Note: the PDK is modified. The flow below ran on ASAP7 with modified .lib files, in which the cells' delays, pin capacitances and power were randomly rescaled. The results are therefore not those of the original ASAP7. The other PDK files (.lef, .gds, wire RC) are unchanged.

<file path="src/rtl/shading_pixel_writer_if.sv">
// Shading pixel writer bus: shading results in, framebuffer write requests out.
// The slave modport is the pixel writer; the master modport is the environment
// driving pixels, frame control and write acceptance.
interface shading_pixel_writer_if #(
  parameter int ADDR_W = 32
);
  logic                    i_start;
  logic [ADDR_W-1:0]       i_fb_base;
  logic [0:2][31:0]        i_light;      // [0]=R [1]=G [2]=B, signed 16.16
  logic                    i_valid;
  logic                    o_busy;
  logic [ADDR_W-1:0]       o_wr_addr;
  logic [31:0]             o_wr_data;
  logic                    o_wr_valid;
  logic                    i_wr_ready;
  logic                    o_frame_done;

  modport slave (
    input  i_start, i_fb_base, i_light, i_valid, i_wr_ready,
    output o_busy, o_wr_addr, o_wr_data, o_wr_valid, o_frame_done
  );

  modport master (
    output i_start, i_fb_base, i_light, i_valid, i_wr_ready,
    input  o_busy, o_wr_addr, o_wr_data, o_wr_valid, o_frame_done
  );
endinterface

</file>
<file path="src/rtl/shading_pixel_writer.sv">
// Shading pixel writer: converts 16.16 RGB shading results to 8-bit pixels,
// buffers them with their byte addresses in a small FIFO and issues framebuffer
// writes with valid/ready backpressure, pulsing o_frame_done after the last write.
// Optional feature macro: SHADING_PIXEL_CLAMP_EN (negative components -> 8'h00).
module shading_pixel_writer #(
  parameter int WIDTH      = 320,
  parameter int HEIGHT     = 240,
  parameter int FIFO_DEPTH = 4,
  parameter int ADDR_W     = 32
) (
  input  logic                  i_clk,
  input  logic                  i_rstn,
  shading_pixel_writer_if.slave bus
);

  localparam int PTR_W = (FIFO_DEPTH > 1) ? $clog2(FIFO_DEPTH) : 1;
  localparam int CNT_W = PTR_W + 1;
  localparam int X_W   = (WIDTH > 1) ? $clog2(WIDTH) : 1;
  localparam int Y_W   = (HEIGHT > 1) ? $clog2(HEIGHT) : 1;

  typedef enum logic [1:0] {IDLE, RUN, DRAIN} state_t;

  typedef struct packed {
    logic [ADDR_W-1:0] addr;
    logic [31:0]       data;
  } entry_t;

  state_t            state, next_state;
  entry_t            mem [FIFO_DEPTH];
  logic [PTR_W-1:0]  wr_ptr, rd_ptr;
  logic [CNT_W-1:0]  count;
  logic [ADDR_W-1:0] base_q, offset_q;
  logic [X_W-1:0]    x_q;
  logic [Y_W-1:0]    y_q;
  logic              done_q;

  logic   busy, accept, pop, empty, last_pix, start_acc, done_d;
  entry_t push_entry;

  // Convert one 16.16 component to an 8-bit channel (saturate at 1.0, truncate below).
  function automatic logic [7:0] to_byte(input logic [31:0] c);
`ifdef SHADING_PIXEL_CLAMP_EN
    if (c[31]) return 8'h00;
`endif
    if (c >= 32'h0001_0000) return 8'hFF;
    return c[15:8];
  endfunction

  assign empty     = (count == '0);
  assign busy      = (state != RUN) || (count == CNT_W'(FIFO_DEPTH));
  assign accept    = bus.i_valid && !busy;
  assign pop       = !empty && bus.i_wr_ready;
  assign start_acc = (state == IDLE) && bus.i_start;
  assign last_pix  = (x_q == X_W'(WIDTH - 1)) && (y_q == Y_W'(HEIGHT - 1));

  assign push_entry.addr = base_q + offset_q;
  assign push_entry.data = {8'h00, to_byte(bus.i_light[0]),
                            to_byte(bus.i_light[1]), to_byte(bus.i_light[2])};

  // Head of FIFO drives the write port; forced to zero while nothing is pending.
  assign bus.o_busy       = busy;
  assign bus.o_wr_valid   = !empty;
  assign bus.o_wr_addr    = empty ? '0 : mem[rd_ptr].addr;
  assign bus.o_wr_data    = empty ? '0 : mem[rd_ptr].data;
  assign bus.o_frame_done = done_q;

  // Next-state logic and end-of-frame detection.
  always_comb begin
    // NOTE: every always_comb output gets a default first so no path leaves it unassigned (no latch).
    next_state = state;
    done_d     = 1'b0;
    case (state)
      IDLE:    if (bus.i_start) next_state = RUN;
      RUN:     if (accept && last_pix) next_state = DRAIN;
      DRAIN: begin
        if (empty) begin
          next_state = IDLE;
        end else if (pop && (count == CNT_W'(1))) begin
          next_state = IDLE;
          done_d     = 1'b1;
        end
      end
      default: next_state = IDLE;
    endcase
  end

  // State register and frame-done pulse.
  always_ff @(posedge i_clk or negedge i_rstn) begin
    // NOTE: sequential state uses non-blocking assignments so all registers update from pre-edge values.
    if (!i_rstn) begin
      state  <= IDLE;
      done_q <= 1'b0;
    end else begin
      state  <= next_state;
      done_q <= done_d;
    end
  end

  // Raster position, byte offset and latched base; restarted by every accepted i_start.
  always_ff @(posedge i_clk or negedge i_rstn) begin
    if (!i_rstn) begin
      base_q   <= '0;
      offset_q <= '0;
      x_q      <= '0;
      y_q      <= '0;
    end else if (start_acc) begin
      base_q   <= bus.i_fb_base;
      offset_q <= '0;
      x_q      <= '0;
      y_q      <= '0;
    end else if (accept) begin
      offset_q <= offset_q + ADDR_W'(4);
      if (x_q == X_W'(WIDTH - 1)) begin
        x_q <= '0;
        y_q <= y_q + Y_W'(1);
      end else begin
        x_q <= x_q + X_W'(1);
      end
    end
  end

  // FIFO pointers and occupancy; a simultaneous push and pop leaves count unchanged.
  always_ff @(posedge i_clk or negedge i_rstn) begin
    if (!i_rstn) begin
      wr_ptr <= '0;
      rd_ptr <= '0;
      count  <= '0;
    end else begin
      if (accept) wr_ptr <= wr_ptr + PTR_W'(1);
      if (pop)    rd_ptr <= rd_ptr + PTR_W'(1);
      case ({accept, pop})
        2'b10:   count <= count + CNT_W'(1);
        2'b01:   count <= count - CNT_W'(1);
        default: count <= count;
      endcase
    end
  end

  // FIFO storage.
  always_ff @(posedge i_clk) begin
    // NOTE: storage is not reset; entries are only visible through the occupancy count, which is.
    if (accept) mem[wr_ptr] <= push_entry;
  end

endmodule

</file>
<file path="src/flat_wrapper.sv">
// flat-port wrapper written by rule: the top's interface ports become plain ports
module shading_pixel_writer_flat 
#(
  parameter int WIDTH      = 320,
  parameter int HEIGHT     = 240,
  parameter int FIFO_DEPTH = 4,
  parameter int ADDR_W     = 32
)
  (i_clk, i_rstn, bus_i_start, bus_i_fb_base, bus_i_light, bus_i_valid, bus_i_wr_ready, bus_o_busy, bus_o_wr_addr, bus_o_wr_data, bus_o_wr_valid, bus_o_frame_done);
  shading_pixel_writer_if #(.ADDR_W(ADDR_W)) bus_i ();
  input  logic i_clk;
  input  logic i_rstn;
  input wire logic [$bits(bus_i.i_start)-1:0] bus_i_start;
  input wire logic [$bits(bus_i.i_fb_base)-1:0] bus_i_fb_base;
  input wire logic [$bits(bus_i.i_light)-1:0] bus_i_light;
  input wire logic [$bits(bus_i.i_valid)-1:0] bus_i_valid;
  input wire logic [$bits(bus_i.i_wr_ready)-1:0] bus_i_wr_ready;
  output wire logic [$bits(bus_i.o_busy)-1:0] bus_o_busy;
  output wire logic [$bits(bus_i.o_wr_addr)-1:0] bus_o_wr_addr;
  output wire logic [$bits(bus_i.o_wr_data)-1:0] bus_o_wr_data;
  output wire logic [$bits(bus_i.o_wr_valid)-1:0] bus_o_wr_valid;
  output wire logic [$bits(bus_i.o_frame_done)-1:0] bus_o_frame_done;
  assign bus_i.i_start = bus_i_start;
  assign bus_i.i_fb_base = bus_i_fb_base;
  assign bus_i.i_light = bus_i_light;
  assign bus_i.i_valid = bus_i_valid;
  assign bus_i.i_wr_ready = bus_i_wr_ready;
  assign bus_o_busy = bus_i.o_busy;
  assign bus_o_wr_addr = bus_i.o_wr_addr;
  assign bus_o_wr_data = bus_i.o_wr_data;
  assign bus_o_wr_valid = bus_i.o_wr_valid;
  assign bus_o_frame_done = bus_i.o_frame_done;
  shading_pixel_writer #(.WIDTH(WIDTH), .HEIGHT(HEIGHT), .FIFO_DEPTH(FIFO_DEPTH), .ADDR_W(ADDR_W)) u_core (.i_clk(i_clk), .i_rstn(i_rstn), .bus(bus_i));
endmodule
</file>
<file path="config.mk">
export PLATFORM = asap7
export DESIGN_NAME = shading_pixel_writer_flat
export DESIGN_NICKNAME = d
export VERILOG_FILES = /design/src/rtl/shading_pixel_writer_if.sv /design/src/rtl/shading_pixel_writer.sv /design/src/flat_wrapper.sv
export SDC_FILE = /design/constraint.sdc
export NUM_CORES = 1
export LEC_CHECK = 0
export BC_NLDM_LIB_FILES = /design/modified/asap7sc7p5t_AO_RVT_FF_nldm_211120.lib /design/modified/asap7sc7p5t_INVBUF_RVT_FF_nldm_220122.lib /design/modified/asap7sc7p5t_OA_RVT_FF_nldm_211120.lib /design/modified/asap7sc7p5t_SIMPLE_RVT_FF_nldm_211120.lib /design/modified/asap7sc7p5t_SEQ_RVT_FF_nldm_220123.lib
export BUFFER_PORTS_ARGS = -buffer_cell BUFx2_ASAP7_75t_R
export CORE_UTILIZATION = 42
export CORNER = BC
export DETAILED_ROUTE_END_ITERATION = 16
export PLACE_DENSITY_LB_ADDON = 0.25
export SLEW_MARGIN = 20
export SYNTH_ARGS = -nofsm -noshare
export SYNTH_HDL_FRONTEND = slang
export SYNTH_SLANG_ARGS = --single-unit
</file>
<file path="constraint.sdc">
# times in ps, capacitances in fF
create_clock -name i_clk -period 910 [get_ports i_clk]
set_input_delay 182 -clock i_clk [delete_from_list [all_inputs] [get_ports i_clk]]
set_output_delay 182 -clock i_clk [all_outputs]
set_load 0.5 [all_outputs]
</file>
<file path="asap7_excerpts/config.mk">
# Some lines of asap7/config.mk
# The design's config.mk overrides what is set with ?=.
export DONT_USE_CELLS          = *x1p*_ASAP7* *xp*_ASAP7*
export DONT_USE_CELLS          += SDF* ICG*
export MIN_ROUTING_LAYER       ?= M2
export MIN_CLK_ROUTING_LAYER   ?= M4
export MAX_ROUTING_LAYER       ?= M7
</file>
<file path="asap7_excerpts/tech.lef">
# Some lines of asap7/lef/asap7_tech_1x_201209.lef
LAYER M1
  TYPE ROUTING ;
  DIRECTION VERTICAL ;
  PITCH 0.036 ;
  WIDTH 0.018 ;
END M1
LAYER M2
  TYPE ROUTING ;
  DIRECTION HORIZONTAL ;
  WIDTH 0.018 ;
  PITCH 0.045 0.036 ;
END M2
LAYER M3
  TYPE ROUTING ;
  DIRECTION VERTICAL ;
  PITCH 0.036 ;
  WIDTH 0.018 ;
END M3
LAYER M4
  TYPE ROUTING ;
  DIRECTION HORIZONTAL ;
  PITCH 0.048 ;
  WIDTH 0.024 ;
END M4
LAYER M5
  TYPE ROUTING ;
  DIRECTION VERTICAL ;
  PITCH 0.048 ;
  WIDTH 0.024 ;
END M5
LAYER M6
  TYPE ROUTING ;
  DIRECTION HORIZONTAL ;
  PITCH 0.064 ;
  WIDTH 0.032 ;
END M6
LAYER M7
  TYPE ROUTING ;
  DIRECTION VERTICAL ;
  PITCH 0.064 ;
  WIDTH 0.032 ;
  TYPE ROUTING ;
  DIRECTION VERTICAL ;
END M7
# Some lines of asap7/lef/asap7sc7p5t_28_R_1x_220121a.lef
SITE asap7sc7p5t
  CLASS CORE ;
  SIZE 0.054 BY 0.270 ;
END asap7sc7p5t
</file>
<file path="asap7_excerpts/setRC.tcl">
# Some lines of asap7/setRC.tcl
# Resistance in kohm and capacitance in fF, per um of wire. Final timing uses extracted values instead.
set_layer_rc -layer M2 -resistance 4.62311E-02 -capacitance 1.84542E-01
set_layer_rc -layer M3 -resistance 3.63251E-02 -capacitance 1.53955E-01
set_layer_rc -layer M4 -resistance 2.03083E-02 -capacitance 1.89434E-01
set_layer_rc -layer M5 -resistance 1.93005E-02 -capacitance 1.71593E-01
set_layer_rc -layer M6 -resistance 1.18619E-02 -capacitance 1.76146E-01
set_layer_rc -layer M7 -resistance 1.25311E-02 -capacitance 1.47030E-01
set_wire_rc -signal -resistance 3.23151E-02 -capacitance 1.73323E-01
set_wire_rc -clock -resistance 5.13971E-02 -capacitance 1.44549E-01
</file>
<file path="asap7_excerpts/modified/cells.lib">
/* Modified .lib (not the original ASAP7 values) */
/* An excerpt, not the whole library; the values are the modified ones that the flow read. Cells:
   for some kinds of gate, the type with the most instances after synthesis of run 1. It also covers
   part of the worst setup path after layout of run 1. Some of that path's arcs have their delay
   table, with only the index points near the path's slews and loads. Of an arc's conditions, only
   those that set its delay on the path are kept. Further tables are examples, with their first few
   index points only. Units and nominal conditions, the same in each file, are given once. Other
   cells, attributes and tables are omitted. */
/* /design/modified/asap7sc7p5t_AO_RVT_FF_nldm_211120.lib (modified) */
library (asap7sc7p5t_AO_RVT_FF_nldm_211120) {
  delay_model : table_lookup;
  capacitive_load_unit (1,ff);
  leakage_power_unit : "1pW";
  time_unit : "1ps";
  voltage_unit : "1V";
  input_threshold_pct_fall : 50;
  input_threshold_pct_rise : 50;
  nom_voltage : 0.77;
  output_threshold_pct_fall : 50;
  output_threshold_pct_rise : 50;
  slew_lower_threshold_pct_fall : 10;
  slew_lower_threshold_pct_rise : 10;
  slew_upper_threshold_pct_fall : 90;
  slew_upper_threshold_pct_rise : 90;
  lu_table_template (delay_template_7x7_x1) {
    variable_1 : input_net_transition;
    variable_2 : total_output_net_capacitance;
  }
  cell (AO21x1_ASAP7_75t_R) {
    area : 0.08748;
    leakage_power () {
      value : 83.6554;
    }
    pin (Y) {
      direction : output;
      function : "(A1 * A2) + (B)";
      max_capacitance : 46.08;
      timing () {
        related_pin : "A1";
        timing_sense : positive_unate;
        timing_type : combinational;
        cell_rise (delay_template_7x7_x1) {
          index_1 ("5, 10, 20");
          index_2 ("0.72, 1.44, 2.88");
          values ( \
            "12.5516, 14.8671, 19.0145", \
            "13.4453, 15.7646, 19.9065", \
            "14.925, 17.2868, 21.4727" \
          );
        }
      }
    }
    pin (A1) {
      direction : input;
      capacitance : 0.78741;
    }
    pin (A2) {
      direction : input;
      capacitance : 0.8054;
    }
    pin (B) {
      direction : input;
      capacitance : 0.805768;
    }
  }
}
/* /design/modified/asap7sc7p5t_INVBUF_RVT_FF_nldm_220122.lib (modified) */
library (asap7sc7p5t_INVBUF_RVT_FF_nldm_211120) {
  lu_table_template (delay_template_7x7_x1) {
    variable_1 : input_net_transition;
    variable_2 : total_output_net_capacitance;
  }
  cell (BUFx2_ASAP7_75t_R) {
    area : 0.0729;
    leakage_power () {
      value : 65.2339;
    }
    pin (Y) {
      direction : output;
      function : "A";
      max_capacitance : 92.16;
      timing () {
        related_pin : "A";
        timing_sense : positive_unate;
        timing_type : combinational;
        cell_rise (delay_template_7x7_x1) {
          index_1 ("5, 10");
          index_2 ("1.44, 2.88");
          values ( \
            "20.1478, 23.7789", \
            "22.5688, 26.1906" \
          );
        }
      }
    }
    pin (A) {
      direction : input;
      capacitance : 0.54819;
    }
  }
  cell (BUFx6f_ASAP7_75t_R) {
    area : 0.1458;
    pin (Y) {
      direction : output;
      function : "A";
      max_capacitance : 184.32;
      timing () {
        related_pin : "A";
        timing_sense : positive_unate;
        timing_type : combinational;
        cell_fall (delay_template_7x7_x1) {
          index_1 ("10, 20, 40, 80, 160, 320");
          index_2 ("2.88, 5.76, 11.52, 23.04, 46.08, 92.16");
          values ( \
            "20.9832, 23.525, 27.8597, 35.4774, 49.9904, 78.6097", \
            "25.8117, 28.393, 32.6482, 40.2617, 54.8131, 83.4356", \
            "32.7419, 35.4663, 39.9188, 47.6966, 62.2989, 90.917", \
            "42.4627, 45.4253, 50.2138, 58.2636, 72.9196, 101.613", \
            "56.0839, 59.3815, 64.5402, 72.9317, 87.6913, 116.202", \
            "75.7326, 79.4144, 85.2009, 94.4008, 109.537, 138.159" \
          );
        }
      }
    }
    pin (A) {
      direction : input;
      capacitance : 1.2665;
    }
  }
  cell (INVx1_ASAP7_75t_R) {
    area : 0.04374;
    leakage_power () {
      value : 19.2436;
    }
    pin (Y) {
      direction : output;
      function : "!A";
      max_capacitance : 46.08;
      timing () {
        related_pin : "A";
        timing_sense : negative_unate;
        timing_type : combinational;
        cell_rise (delay_template_7x7_x1) {
          index_1 ("5, 10");
          index_2 ("0.72, 1.44");
          values ( \
            "7.61913, 10.5162", \
            "9.78734, 12.9832" \
          );
        }
      }
    }
    pin (A) {
      direction : input;
      capacitance : 0.629019;
    }
  }
}
/* /design/modified/asap7sc7p5t_OA_RVT_FF_nldm_211120.lib (modified) */
library (asap7sc7p5t_OA_RVT_FF_nldm_211120) {
  lu_table_template (delay_template_7x7_x1) {
    variable_1 : input_net_transition;
    variable_2 : total_output_net_capacitance;
  }
  power_lut_template (power_template_7x7_x1) {
    variable_1 : input_transition_time;
    variable_2 : total_output_net_capacitance;
  }
  cell (OA211x2_ASAP7_75t_R) {
    area : 0.11664;
    pin (Y) {
      direction : output;
      function : "(A1 * B * C) + (A2 * B * C)";
      max_capacitance : 92.16;
      timing () {
        related_pin : "B";
        timing_sense : positive_unate;
        timing_type : combinational;
        when : "(A1 * !A2 * C)";
        cell_rise (delay_template_7x7_x1) {
          index_1 ("20, 40, 80");
          index_2 ("1.44, 2.88");
          values ( \
            "23.3712, 26.2732", \
            "26.7453, 29.6721", \
            "31.4848, 34.5093" \
          );
        }
      }
    }
    pin (A1) {
      direction : input;
      capacitance : 0.763044;
    }
    pin (A2) {
      direction : input;
      capacitance : 0.804291;
    }
    pin (B) {
      direction : input;
      capacitance : 0.616194;
    }
    pin (C) {
      direction : input;
      capacitance : 0.630638;
    }
  }
  cell (OA21x2_ASAP7_75t_R) {
    area : 0.10206;
    leakage_power () {
      value : 73.4037;
    }
    pin (Y) {
      direction : output;
      function : "(A1 * B) + (A2 * B)";
      max_capacitance : 92.16;
      timing () {
        related_pin : "A1";
        timing_sense : positive_unate;
        timing_type : combinational;
        cell_rise (delay_template_7x7_x1) {
          index_1 ("5, 10, 20");
          index_2 ("1.44, 2.88, 5.76");
          values ( \
            "15.9379, 18.5166, 22.9338", \
            "17.4271, 20.0065, 24.4202", \
            "20.2824, 22.8352, 27.2399" \
          );
        }
      }
      internal_power () {
        related_pin : "B";
        when : "(!A1 * A2)";
        rise_power (power_template_7x7_x1) {
          index_1 ("5, 10, 20");
          index_2 ("1.44, 2.88");
          values ( \
            "0.333861, 0.349311", \
            "0.324789, 0.339214", \
            "0.317476, 0.327798" \
          );
        }
      }
    }
    pin (A1) {
      direction : input;
      capacitance : 0.871883;
    }
    pin (A2) {
      direction : input;
      capacitance : 0.914371;
    }
    pin (B) {
      direction : input;
      capacitance : 0.897213;
    }
  }
}
/* /design/modified/asap7sc7p5t_SIMPLE_RVT_FF_nldm_211120.lib (modified) */
library (asap7sc7p5t_SIMPLE_RVT_FF_nldm_250407) {
  lu_table_template (delay_template_7x7) {
    variable_1 : input_net_transition;
    variable_2 : total_output_net_capacitance;
  }
  power_lut_template (power_template_7x7) {
    variable_1 : input_transition_time;
    variable_2 : total_output_net_capacitance;
  }
  cell (AND2x2_ASAP7_75t_R) {
    area : 0.08748;
    cell_leakage_power : 93.2173;
    leakage_power () {
      value : 93.2173;
    }
    pin (Y) {
      direction : output;
      function : "(A * B)";
      max_capacitance : 92.16;
      timing () {
        related_pin : "A";
        timing_sense : positive_unate;
        timing_type : combinational;
        cell_rise (delay_template_7x7) {
          index_1 ("5, 10");
          index_2 ("1.44, 2.88, 5.76");
          values ( \
            "26.0944, 30.5626, 38.2702", \
            "27.8362, 32.3001, 39.9975" \
          );
        }
      }
    }
    pin (A) {
      direction : input;
      capacitance : 0.616424;
    }
    pin (B) {
      direction : input;
      capacitance : 0.628942;
    }
  }
  cell (MAJx2_ASAP7_75t_R) {
    area : 0.13122;
    cell_leakage_power : 76.7821;
    leakage_power () {
      value : 76.7821;
    }
    pin (Y) {
      direction : output;
      function : "(A * B) + (A * C) + (B * C)";
      max_capacitance : 92.16;
      timing () {
        related_pin : "A";
        timing_sense : positive_unate;
        timing_type : combinational;
        cell_rise (delay_template_7x7) {
          index_1 ("5, 10");
          index_2 ("1.44, 2.88");
          values ( \
            "29.975, 34.6125", \
            "32.5801, 37.2105" \
          );
        }
      }
    }
    pin (A) {
      direction : input;
      capacitance : 0.693093;
    }
    pin (B) {
      direction : input;
      capacitance : 1.31323;
    }
    pin (C) {
      direction : input;
      capacitance : 1.13091;
    }
  }
  cell (NAND2x1_ASAP7_75t_R) {
    area : 0.08748;
    cell_leakage_power : 73.753;
    leakage_power () {
      value : 73.753;
    }
    pin (Y) {
      direction : output;
      function : "(!A) + (!B)";
      max_capacitance : 46.08;
      timing () {
        related_pin : "A";
        timing_sense : negative_unate;
        timing_type : combinational;
        cell_rise (delay_template_7x7) {
          index_1 ("80, 160, 320");
          index_2 ("0.72, 1.44, 2.88");
          values ( \
            "27.3788, 32.2673, 40.7251", \
            "38.6297, 45.1176, 56.2525", \
            "57.0273, 65.3509, 79.4585" \
          );
        }
      }
      internal_power () {
        related_pin : "B";
        rise_power (power_template_7x7) {
          index_1 ("5, 10");
          index_2 ("0.72, 1.44, 2.88");
          values ( \
            "0.388488, 0.424743, 0.457916", \
            "0.354324, 0.385779, 0.422366" \
          );
        }
      }
    }
    pin (A) {
      direction : input;
      capacitance : 1.52136;
    }
    pin (B) {
      direction : input;
      capacitance : 1.52358;
    }
  }
  cell (NOR2x1_ASAP7_75t_R) {
    area : 0.08748;
    cell_leakage_power : 38.992;
    leakage_power () {
      value : 38.992;
    }
    pin (Y) {
      direction : output;
      function : "(!A * !B)";
      max_capacitance : 46.08;
      timing () {
        related_pin : "A";
        timing_sense : negative_unate;
        timing_type : combinational;
        cell_rise (delay_template_7x7) {
          index_1 ("5, 10, 20");
          index_2 ("0.72, 1.44");
          values ( \
            "12.5619, 16.0593", \
            "14.8183, 18.4274", \
            "17.7253, 22.0283" \
          );
        }
      }
    }
    pin (A) {
      direction : input;
      capacitance : 1.35091;
    }
    pin (B) {
      direction : input;
      capacitance : 1.3692;
    }
  }
  cell (OR2x2_ASAP7_75t_R) {
    area : 0.08748;
    cell_leakage_power : 64.0794;
    leakage_power () {
      value : 64.0794;
    }
    pin (Y) {
      direction : output;
      function : "(A) + (B)";
      max_capacitance : 92.16;
      timing () {
        related_pin : "A";
        timing_sense : positive_unate;
        timing_type : combinational;
        cell_rise (delay_template_7x7) {
          index_1 ("5, 10, 20");
          index_2 ("1.44, 2.88, 5.76");
          values ( \
            "24.4251, 28.4527, 35.5528", \
            "27.0939, 31.1111, 38.2243", \
            "32.1239, 36.1409, 43.2353" \
          );
        }
      }
    }
    pin (A) {
      direction : input;
      capacitance : 0.551154;
    }
    pin (B) {
      direction : input;
      capacitance : 0.54916;
    }
  }
  cell (TIEHIx1_ASAP7_75t_R) {
    area : 0.04374;
    cell_leakage_power : 0.614041;
    leakage_power () {
      value : 0.614041;
    }
    pin (H) {
      direction : output;
      function : "1";
    }
  }
  cell (XOR2x2_ASAP7_75t_R) {
    area : 0.16038;
    cell_leakage_power : 159.297;
    leakage_power () {
      value : 159.297;
    }
    pin (Y) {
      direction : output;
      function : "(A * !B) + (!A * B)";
      max_capacitance : 92.16;
      timing () {
        related_pin : "A";
        timing_sense : non_unate;
        timing_type : combinational;
        cell_rise (delay_template_7x7) {
          index_1 ("5, 10, 20");
          index_2 ("1.44, 2.88, 5.76");
          values ( \
            "23.0015, 25.5757, 29.9579", \
            "24.4626, 27.0409, 31.4222", \
            "27.0036, 29.5841, 33.9682" \
          );
        }
      }
    }
    pin (A) {
      direction : input;
      capacitance : 1.2647;
    }
    pin (B) {
      direction : input;
      capacitance : 1.37381;
    }
  }
}
/* /design/modified/asap7sc7p5t_SEQ_RVT_FF_nldm_220123.lib (modified) */
library (asap7sc7p5t_SEQ_RVT_FF_nldm_220123) {
  lu_table_template (delay_template_7x7) {
    variable_1 : input_net_transition;
    variable_2 : total_output_net_capacitance;
  }
  power_lut_template (passive_power_template_7x1) {
    variable_1 : input_transition_time;
  }
  cell (DFFASRHQNx1_ASAP7_75t_R) {
    area : 0.37908;
    pin (QN) {
      direction : output;
      function : "IQN";
      max_capacitance : 46.08;
      timing () {
        related_pin : "CLK";
        timing_sense : non_unate;
        timing_type : rising_edge;
        cell_fall (delay_template_7x7) {
          index_1 ("20, 40");
          index_2 ("2.88, 5.76, 11.52, 23.04");
          values ( \
            "96.5773, 114.78, 144.136, 196.496", \
            "104.397, 122.615, 151.989, 204.413" \
          );
        }
      }
    }
    pin (CLK) {
      direction : input;
      capacitance : 0.558499;
    }
    pin (D) {
      direction : input;
      capacitance : 0.692006;
    }
    pin (RESETN) {
      direction : input;
      capacitance : 0.891229;
    }
    pin (SETN) {
      direction : input;
      capacitance : 1.29255;
    }
    ff (IQN,IQNN) {
      clear : "!SETN";
      clocked_on : "CLK";
      next_state : "!D";
      preset : "!RESETN";
    }
  }
  cell (DFFHQNx1_ASAP7_75t_R) {
    area : 0.2916;
    leakage_power () {
      value : 102.475;
    }
    pin (QN) {
      direction : output;
      function : "IQN";
      max_capacitance : 46.08;
    }
    pin (CLK) {
      direction : input;
      capacitance : 0.579431;
      internal_power () {
        when : "(!D * !QN)";
        fall_power (passive_power_template_7x1) {
          index_1 ("5, 10");
          values ( \
            "1.10951, 1.10055" \
          );
        }
      }
    }
    pin (D) {
      direction : input;
      capacitance : 0.689698;
    }
    ff (IQN,IQNN) {
      clocked_on : "CLK";
      next_state : "!D";
    }
  }
}
</file>
The following results are with the modified .lib, not the original.
The excerpt's cells in the synthesized netlist of run 1

Cells by type:

| library cell                  | number | area (µm²) |
|---|---|---|
| NAND2x1                       | 280    | 24.494 |
| OA21x2                        | 255    | 26.025 |
| DFFHQNx1                      | 224    | 65.318 |
| BUFx2                         | 197    | 14.361 |
| AO21x1                        | 165    | 14.434 |
| INVx1                         | 149    | 6.517 |
| OA211x2                       | 131    | 15.280 |
| DFFASRHQNx1                   | 89     | 33.738 |
| AND2x2                        | 70     | 6.124 |
| NOR2x1                        | 62     | 5.424 |
| OR2x2                         | 55     | 4.811 |
| XOR2x2                        | 51     | 8.179 |
| MAJx2                         | 12     | 1.575 |
| BUFx6f                        | 2      | 0.292 |
| TIEHIx1                       | 1      | 0.044 |
| types not in the excerpt (27) | 352    | 41.480 |
| all cells                     | 2095   | 268.097 |

Cell delays on the worst setup path of the routed design of run 1

Extracted parasitics: loads include the wires, and delays are computed at the effective capacitance, not at the whole load.

Kind: reg-to-output
Clock arrival at the launching flip-flop: 110.7 ps

Arc by arc:

| library cell | timing arc | transitions  | input wire delay (ps) | input slew (ps) | fanout | load capacitance (fF) | arc delay (ps) | output arrival (ps) |
|---|---|---|---|---|---|---|---|---|
| DFFASRHQNx1  | CLK -> QN  | rise -> fall | 0.0                   | 20.2            | 5      | 6.14                  | 116.6          | 227.3 |
| BUFx6f       | A -> Y     | fall -> fall | 0.3                   | 81.8            | 7      | 8.71                  | 47.4           | 274.9 |
| BUFx6f       | A -> Y     | fall -> fall | 0.7                   | 22.5            | 6      | 8.07                  | 30.6           | 306.3 |
| BUFx6f       | A -> Y     | fall -> fall | 1.1                   | 17.7            | 68     | 86.15                 | 49.9           | 357.3 |
| NAND2x1      | A -> Y     | fall -> rise | 56.9                  | 213.1           | 1      | 0.69                  | 44.5           | 458.7 |
| OA211x2      | B -> Y     | rise -> rise | 0.1                   | 44.0            | 1      | 1.00                  | 26.3           | 485.0 |
| OA21x2       | A1 -> Y    | rise -> rise | 0.1                   | 13.9            | 1      | 0.83                  | 17.4           | 502.6 |
| BUFx2        | A -> Y     | rise -> rise | 0.1                   | 8.2             | 1      | 0.65                  | 19.7           | 522.4 |

Arrival time: 522.4 ps
Required time: 728.0 ps
Path slack: 205.6 ps

The following results are with the modified .lib, not the original.
==> results of run 1 <==
final timing paths:
check	to	slack, ps	depth (start not counted)
max in group asynchronous	u_core.wr_ptr[1]	711	3
min in group asynchronous	u_core.base_q[27]	70	2
worst min register to register	u_core.mem[2][24]	69	1
worst max register to register	u_core.mem[0][4]	243	7
worst min-delay path	u_core.mem[2][24]	69	1
worst max-delay path	bus_o_wr_data[21]	206	7
routing by layer:
metal  track usage, %  up-vias  share of wire, %
M7                  0        -                 0
M4               1.62      114               7.3
M1                  -     7270                 -
M2               22.1    10500                41
M5               1.48        0               2.4
M6                  0        0                 0
M3               19.2      860                50
cells by family after synthesis:
kind of cell	share of synthesized area (%)
AO/OA/AOI/OAI	26.4
XOR/XNOR	5.14
adder cells (fa/ha/maj)	0.587
buffers and inverters	7.99
flip-flops	36.9
other	0.0326
AND/OR/NAND/NOR	22.9
placed cells by master (no fill, tap or decap), drive strengths merged, types with 6 or more instances in the layout:
| master | synthesis | layout |
|---|---|---|
| INV | 150 | 156 |
| DFFHQN | 224 | 224 |
| AO32 | 6 | 6 |
| XNOR2 | 35 | 35 |
| OR4 | 45 | 45 |
| OR5 | 16 | 16 |
| OA211 | 131 | 131 |
| AOI21 | 20 | 20 |
| AO21 | 165 | 165 |
| MAJ | 12 | 12 |
| TIEHI | 1 | 89 |
| OA21 | 255 | 255 |
| AND4 | 28 | 28 |
| NAND2 | 280 | 280 |
| NOR2 | 62 | 62 |
| AOI211 | 21 | 21 |
| BUF | 201 | 226 |
| DFFASRHQN | 89 | 89 |
| AND2 | 72 | 72 |
| OR2 | 55 | 55 |
| TIELO | 1 | 8 |
| OR3 | 51 | 51 |
| OAI21 | 17 | 17 |
| AO221 | 10 | 10 |
| AND3 | 64 | 64 |
| XOR2 | 51 | 51 |
final cells by class:
type | count | area [sq um] | share of cell area, %
Sequential cell | 313 | 99.1 | 34.3
Multi-Input combinational cell | 1429 | 148 | 51.2
Timing Repair Buffer | 197 | 15.6 | 5.39
Clock buffer | 29 | 7.87 | 2.72
Clock inverter | 7 | 0.831 | 0.288
Tie cell | 97 | 4.24 | 1.47
Inverter | 150 | 6.65 | 2.30
Tap cell | 233 | 6.79 | 2.35
critical path, cell delays in order (launching register included):
cell and delay (ps):
DFFASRHQNx1 117, BUFx6f 47, BUFx6f 31, BUFx6f 50, NAND2x1 44, OA211x2 26
OA21x2 17, BUFx2 20
flip-flops by register name, summed over array words and instances (netlist names), 2 cells and up:
name and cells:
u_core.wr_ptr 2, u_core.y_q 8, u_core.rd_ptr 2, u_core.mem 224, u_core.base_q 32, u_core.offset_q 30
u_core.count 3, u_core.state 2, u_core.x_q 9
power breakdown:
part	internal, mW	switching, mW	leakage [nW]
clock network	0.327	0.207	6.15
logic	1.15	0.937	105
registers	1.20	0.216	27.5
total	2.68	1.36	138
==> run_results.csv, run 1 <==
group,metric,value,unit
floorplan,initial_core_util,42.3,%
yosys,async_reset_ff_share,28.4,%
run_status,status,"finished clean",
clock_network,cts_buffer_depth,3,
clock_network,numClockSinks,313,
floorplan,die_h,27.3,um
route,drtIter0Drc,390,
global_routing,grt_overflow,0,
sta,maxSlewViolCount,0,
floorplan,fp.dieArea,743,sq um
floorplan,rows,93,
pwr,powerDensity,14000,nW/um^2
yosys,syn_area,268,sq um
route,ant_nets,0,
layout,design_area,289,sq um
global_routing,grt_pass1_vias,17200,
floorplan,die_x,27.3,um
clock_network,cts_resized,0,
sta,clock-skew-final,10.3,ps
worst_setup_path,timing.rr.start,"u_core.count[0]",
yosys,yosys_warnings,1,
sta,finalSetupViolCount,0,
sta,hold_viol_final,0,
yosys,syn_inst,2095,
pwr,power,4.04,mW
worst_setup_path,critPathKind,"reg2out",
pwr,peakVddDrop,3.80,mV
clock_network,cts_hold_buf,0,
route,via_count,18800,
clock_network,clkLatencyLatePin,113,ps
route,drt_first_pass_iters,4,
route,via_per_inst,7.65,
sta,layout_min_cycle_time,704,ps
placed_design,gp_congestion,0.558,
worst_setup_path,critPathLaunchType,"register",
yosys,ys_ff_latch,313,
layout,post-route-util,45.6,%
sta,fmax,1.42,GHz
yosys,synth_most_common_cell,"NAND2x1",
placed_design,dp_hpwl,3.93,mm
job,maxCapViolations,0,
floorplan,core-area,633,sq um
clock_network,htree_levels,1,
yosys,synth_ff_type,"DFFHQNx1",
clock_network,cts_buffers,20,
placed_design,place_ws,261,ps
layout,antennaDiodeCount,0,
placed_design,post_dp_cell_area,280,sq um
yosys,yosys-top-cells-area,"DFFHQNx1 24%, DFFASRHQNx1 13%, OA21x2 9.7%",
yosys,synth_common_cells,"280 x NAND2x1, 255 x OA21x2, 224 x DFFHQNx1",
worst_setup_path,critPathCaptureType,"output port",
clock_network,cts_tree,"done",
worst_setup_path,critPathLaunch,"u_core.rd_ptr[0]",
placed_design,dp.cells,2416,
route,wl_m4,423,um
worst_setup_path,required,728,ps
global_routing,grt_start_max_net_pins,90,
layout,fin_cells,2455,
worst_setup_path,worst-path-max-fanout,68,
route,wl_m2,2.35,mm
sta,fin_crit_sh,77.4,%
yosys,synth_top_area_cell,"DFFHQNx1",
yosys,ys_seq_area_share,36.9,%
clock_network,cts_setup_buffers,0,
route,wl_m3,2.86,mm
sta,slew_headroom,28.1,%
layout,fillers,3276,
min_path,min-delay-start,"u_core.mem[2][24]",
min_path,hold_path_class,"reg2reg",
yosys,synth.distinct_cells,42,
clock_network,clkTransAtPathRegs,21,ps
clock_network,root_buffer,"BUFx8",
global_routing,track_usage,9.15,%
sta,tns,0,ps
sta,layout_setup_ws,206,ps
route,wl_per_cell,2.35,um
sta,rsz0062_at_grt,"no",
worst_setup_path,cp.arrival,522,ps
yosys,synth_top_area_share,24.4,%
sta,max_slew.worst_pin.slew,230,ps
pwr,leakagePower,138,nW
layout,syn2layout_area_growth,7.81,%
route,routed_wl,5.78,mm
route,drc_errors,0,
yosys,synth.avg_cell_area,0.128,sq um
placed_design,placement.io_buffers,167,
floorplan,ios,200,
layout,nets,2341,
global_routing,grt_first_pass_wirelength,8.91,mm
layout,drive_above_1_share,39.3,%
sta,whs,68.7,ps
(Power assumes the default switching activity.)
==> run 2, diff against run 1 <==
clock period = 695 ps   (was 910 ps; I/O delays follow)
The following results are with the modified .lib, not the original.
==> run 2 against run 1 <==
Register-to-register slack worse by 150 ps. Critical path depth fell by 2. Global-route usage decreased by 0.090 points. Routed wire length shrank 1.2%. Hold slack got worse by 38 ps. Count of clock-buffer cells in the layout is 7 lower. Total power up 29%. Critical path type unchanged. Largest power group unchanged.
==> run_results.csv, run 2 (synthesis results as in run 1) <==
group,metric,value,unit
layout,largest_register_ffs,224,
route,drt_first_pass_iters,4,
clock_network,cts_setup_buffers,0,
floorplan,die_h,27.3,um
clock_network,clkLatencyLatePin,113,ps
route,drtIter0Drc,422,
floorplan,die_x,27.3,um
layout,fillers,3194,
clock_network,cts_resized,0,
worst_setup_path,cp.arrival,486,ps
worst_setup_path,required,556,ps
worst_setup_path,critPathCaptureType,"output port",
pwr,switching_power,1.77,mW
floorplan,ios,200,
floorplan,core-area,633,sq um
pwr,p_int,3.45,mW
floorplan,initial_core_util,42.3,%
pwr,pwr-share-seq,34.9,%
job,maxCapViolations,0,
layout,regArea,99.1,sq um
route,wl_per_cell,2.32,um
sta,whs,30.9,ps
sta,clock-skew-final,9.89,ps
layout,syn2layout_area_growth,7.99,%
clock_network,numClockSinks,313,
layout,multiInputGateArea,148,sq um
global_routing,grt_pass1_vias,17000,
clock_network,root_buffer,"BUFx8",
pwr,power,5.22,mW
worst_setup_path,path_delay_family,"flip-flops",
sta,tns,0,ps
layout,nets,2349,
pwr,leakagePower,139,nW
run_status,status,"finished clean",
worst_setup_path,cp_num_buf_inv,2,
sta,maxSlewViolCount,0,
floorplan,rows,93,
layout,reg_top3,"u_core.mem (224), u_core.base_q (32), u_core.offset_q (30)",
clock_network,cts_buffer_depth,3,
worst_setup_path,critPathLaunchType,"register",
clock_network,cts_buffers,19,
sta,fmax,1.60,GHz
route,routed_wl,5.71,mm
floorplan,fp.dieArea,743,sq um
pwr,pwr-share-comb,53.1,%
pwr,peakVddDrop,5.57,mV
sta,rsz0062_at_grt,"no",
worst_setup_path,critPathKind,"reg2out",
worst_setup_path,cp_slowest_cell,"DFFASRHQNx1",
clock_network,clkTransAtPathRegs,23,ps
route,ant_nets,0,
global_routing,grt_first_pass_wirelength,8.85,mm
sta,hold_viol_final,0,
layout,final_cell_mix,"277 x NAND2x1, 255 x OA21x2, 224 x DFFHQNx1, 166 x BUFx2, 165 x AO21x1",
layout,drive_above_1_share,39.5,%
sta,slew_headroom,21.1,%
global_routing,grt_overflow,0,
worst_setup_path,path_cells,"AND2x2 > NAND2x2 > BUFx3 > OA21x2 > BUFx2",
sta,max_slew.worst_pin.slew,253,ps
placed_design,placement.io_buffers,167,
clock_network,cts_tree,"done",
worst_setup_path,worst-path-max-fanout,24,
route,via_count,18600,
clock_network,htree_levels,1,
placed_design,dp_hpwl,3.89,mm
global_routing,grt_start_max_net_pins,95,
layout,antennaDiodeCount,0,
layout,largest_register,"u_core.mem",
clock_network,cts_hold_buf,0,
layout,final_common_cell,"NAND2x1",
min_path,hold_path_class,"in2async",
sta,finalSetupViolCount,0,
route,via_per_inst,7.56,
pwr,swShare,34.0,%
worst_setup_path,cpPeakStageDelay,121,ps
sta,fin_crit_sh,90.0,%
placed_design,gp_congestion,0.562,
global_routing,track_usage,9.06,%
route,drc_errors,0,
sta,layout_min_cycle_time,625,ps
pwr,powerDensity,18000,nW/um^2
pwr,p_clk_share,12.0,%
## run 2: cell types whose count changed in the layout (fill, tap and decap cells not counted), sizes merged
cell	change
BUF	+2
INV	+2
CKINVDC	+3
## run 2: through the flow
step | setup WS, ps | utilization [%] | cells | area [sq um]
global route | 53.8 | 45.7 | 2462 | 290
finish | 69.6 | 45.7 | 2462 | 290
CTS | 67.6 | 45.7 | 2461 | 289
detailed placement | 113 | 44.4 | 2427 | 281
floorplan | 187 | - | 2190 | 272
global placement | 118 | 44.4 | 2427 | 281
## run 2: routing by layer
layer  share of wire (%)  vias up  global-route usage, %  wire, um
M1                     -     7285                      -         -
M2                    41    10400                   21.7      2350
M3                    49      825                   19.0      2810
M4                   6.9      115                   1.61       395
M5                   2.7        0                   1.62       155
M6                     0        0                      0         0
M7                     0        -                      0         0
## run 2: path summary, 6_finish.rpt
kind                              startpoint           endpoint  slack, ps  cells past startpoint
max                          u_core.count[1]   bus_o_wr_data[2]         70                      5
min                                   i_rstn  u_core.base_q[25]         31                      2
max reg2reg                  u_core.count[1]  u_core.mem[2][48]         97                      7
min reg2reg                u_core.mem[2][25]  u_core.mem[2][25]         69                      1
max in group asynchronous             i_rstn   u_core.rd_ptr[1]        546                      3
min in group i_clk         bus_i_fb_base[31]  u_core.base_q[31]         31                      2
## run 2: final cells by class
| class | instances | share of cell area [%] |
|---|---|---|
| multi-input cells | 1429 | 51.1 |
| clock buffers | 22 | 2.20 |
| tie cells | 97 | 1.47 |
| flip-flops and latches | 313 | 34.2 |
| inverters | 150 | 2.30 |
| clock inverters | 12 | 0.655 |
| well taps | 233 | 2.35 |
| repair buffers | 206 | 5.69 |
## run 2: power by group through the flow
stage | sequential, mW | clock [mW] | combinational (mW)
6_report | 1.82 | 0.628 | 2.77
4_1_cts | 1.83 | 0.635 | 2.78
5_1_grt | 1.84 | 0.655 | 2.88
3_5_place_dp | 1.87 | 0 | 2.78
3_3_place_gp | 1.86 | 0 | 2.76
2_1_floorplan | 1.75 | 0 | 2.50
==> run 3, diff against run 2 <==
CORE_UTILIZATION = 60   (was 42)
The following results are with the modified .lib, not the original.
==> run 3 against run 2 <==
Sequential cell count stayed put. Via count is 2.2% higher. Clock skew is 0.11 ps lower. Utilization is 20 points higher. Critical path type unchanged. Highest routed layer unchanged.
==> run_results.csv, run 3 (synthesis results as in run 1) <==
group,metric,value,unit
run_status,status,"finished clean",
sta,clock-skew-final,9.77,ps
clock_network,cts_tree,"done",
layout,multiInputGateArea,148,sq um
layout,fillers,2328,
route,via_per_inst,7.86,
sta,rsz0062_at_grt,"no",
pwr,powerDensity,18400,nW/um^2
sta,fin_crit_sh,91.8,%
layout,largest_register_ffs,224,
layout,nets,2369,
floorplan,core-area,438,sq um
global_routing,grt_first_pass_wirelength,8.57,mm
layout,drive_above_1_share,40.5,%
clock_network,clkLatencyLatePin,125,ps
route,routed_wl,5.43,mm
layout,largest_register,"u_core.mem",
worst_setup_path,cpPeakStageDelay,119,ps
pwr,leakagePower,140,nW
pwr,swShare,33.0,%
sta,finalSetupViolCount,0,
sta,maxSlewViolCount,0,
worst_setup_path,path_delay_family,"simple AND/OR/NAND/NOR gates",
floorplan,rows,77,
global_routing,grt_start_max_net_pins,115,
pwr,pwr-share-comb,52.0,%
clock_network,cts_hold_buf,0,
placed_design,gp_congestion,0.587,
layout,reg_top3,"u_core.mem (224), u_core.base_q (32), u_core.offset_q (30)",
worst_setup_path,critPathCaptureType,"output port",
layout,regArea,99.1,sq um
clock_network,htree_levels,2,
min_path,hold_path_class,"in2reg",
floorplan,fp.dieArea,535,sq um
clock_network,cts_setup_buffers,0,
worst_setup_path,path_cells,"AND2x2 > NAND2x2 > BUFx6f > OA21x2 > BUFx2",
global_routing,track_usage,12.0,%
worst_setup_path,critPathKind,"reg2out",
route,wl_per_cell,2.24,um
sta,fmax,1.57,GHz
route,via_count,19000,
layout,syn2layout_area_growth,8.02,%
sta,tns,0,ps
layout,final_common_cell,"NAND2x1",
worst_setup_path,cp_slowest_cell,"DFFASRHQNx1",
layout,final_cell_mix,"277 x NAND2x1, 255 x OA21x2, 224 x DFFHQNx1, 170 x BUFx2, 165 x AO21x1",
pwr,switching_power,1.76,mW
worst_setup_path,timing.rr.start,"u_core.count[1]",
floorplan,ios,200,
placed_design,post_dp_cell_area,279,sq um
sta,max_slew.worst_pin.slew,224,ps
worst_setup_path,critPathLaunch,"u_core.count[1]",
worst_setup_path,r2r_cells,8,
sta,layout_setup_ws,57.0,ps
worst_setup_path,critPathLaunchType,"register",
route,drc_errors,0,
global_routing,grt_overflow,0,
worst_setup_path,required,556,ps
clock_network,cts_buffer_depth,3,
clock_network,cts_buffers,40,
pwr,p_clk_share,13.8,%
clock_network,root_buffer,"BUFx4",
worst_setup_path,worst-path-max-fanout,37,
route,drtIter0Drc,408,
job,maxCapViolations,0,
layout,antennaDiodeCount,0,
floorplan,initial_core_util,61.2,%
worst_setup_path,r2r_slack,107,ps
placed_design,dp_hpwl,3.69,mm
placed_design,placement.io_buffers,167,
layout,design_area,290,sq um
worst_setup_path,endpoint,"bus_o_wr_data[1]",
sta,hold_viol_final,0,
route,ant_nets,0,
floorplan,die_h,23.1,um
clock_network,clkTransAtPathRegs,19,ps
clock_network,numClockSinks,313,
worst_setup_path,path_depth,5,
sta,slew_headroom,29.9,%
route,drt_first_pass_iters,4,
pwr,pwr-share-seq,34.3,%
worst_setup_path,cp.arrival,499,ps
worst_setup_path,cp_num_buf_inv,2,
sta,layout_min_cycle_time,638,ps
worst_setup_path,reg2reg_to,"u_core.offset_q[27]",
pwr,peakVddDrop,6.67,mV
global_routing,grt_pass1_vias,17400,
floorplan,die_x,23.1,um
placed_design,place_ws,121,ps
clock_network,cts_resized,0,
pwr,p_int,3.57,mW
-- run 3: cell types whose count changed in the layout (fill, tap and decap cells not counted), sizes merged --
cell,before,now
CKINVDC,4,0
BUF,228,271
INV,158,157
-- run 3: how the worst min path moves through the flow --
| stage | depth (start not counted) | end | slack, ps | from |
|---|---|---|---|---|
| floorplan | 1 | u_core.mem[2][24] | 66 | u_core.mem[2][24] |
| global placement | 1 | u_core.mem[2][24] | 68 | u_core.mem[2][24] |
| detailed placement | 1 | u_core.mem[2][24] | 68 | u_core.mem[2][24] |
| CTS | 2 | u_core.base_q[17] | 14 | bus_i_fb_base[17] |
| global route | 2 | u_core.base_q[13] | 8 | bus_i_fb_base[13] |
| finish | 2 | u_core.base_q[11] | 20 | bus_i_fb_base[11] |
-- run 3: metrics by stage --
step	std cells	utilization, %	power [mW]	hold WS, ps
final	2421	66.1	5.33	20.4
after floorplan	2190	-	4.25	66.0
after detailed placement	2346	63.7	4.63	67.9
after global routing	2421	66.1	5.47	7.94
after global placement	2346	63.7	4.61	67.5
after CTS	2419	66.0	5.34	13.5
-- run 3: routing by layer --
metal	track usage, %	part of all wire (%)	routed length [um]	vias to the layer above
M7	0	0	0	-
M6	0	0	0	0
M5	2.92	3.2	172	0
M4	2.28	9.5	518	166
M3	24.9	50	2700	1086
M2	28.3	37	2040	10400
M1	-	-	-	7343
-- run 3: power by group through the flow --
| stage | clock, mW | combinational, mW | sequential (mW) |
|---|---|---|---|
| after floorplan | 0 | 2.50 | 1.75 |
| after global placement | 0 | 2.74 | 1.86 |
| after detailed placement | 0 | 2.76 | 1.87 |
| after CTS | 0.740 | 2.77 | 1.83 |
| after global routing | 0.765 | 2.87 | 1.84 |
| final | 0.735 | 2.77 | 1.83 |
-- run 3: area by class of cell --
class | instances | area share, %
clock buffers | 66 | 3.38
clock inverters | 7 | 0.166
tie cells | 97 | 1.47
inverters | 150 | 2.30
multi-input cells | 1429 | 51.1
well taps | 154 | 1.55
repair buffers | 205 | 5.82
flip-flops and latches | 313 | 34.2
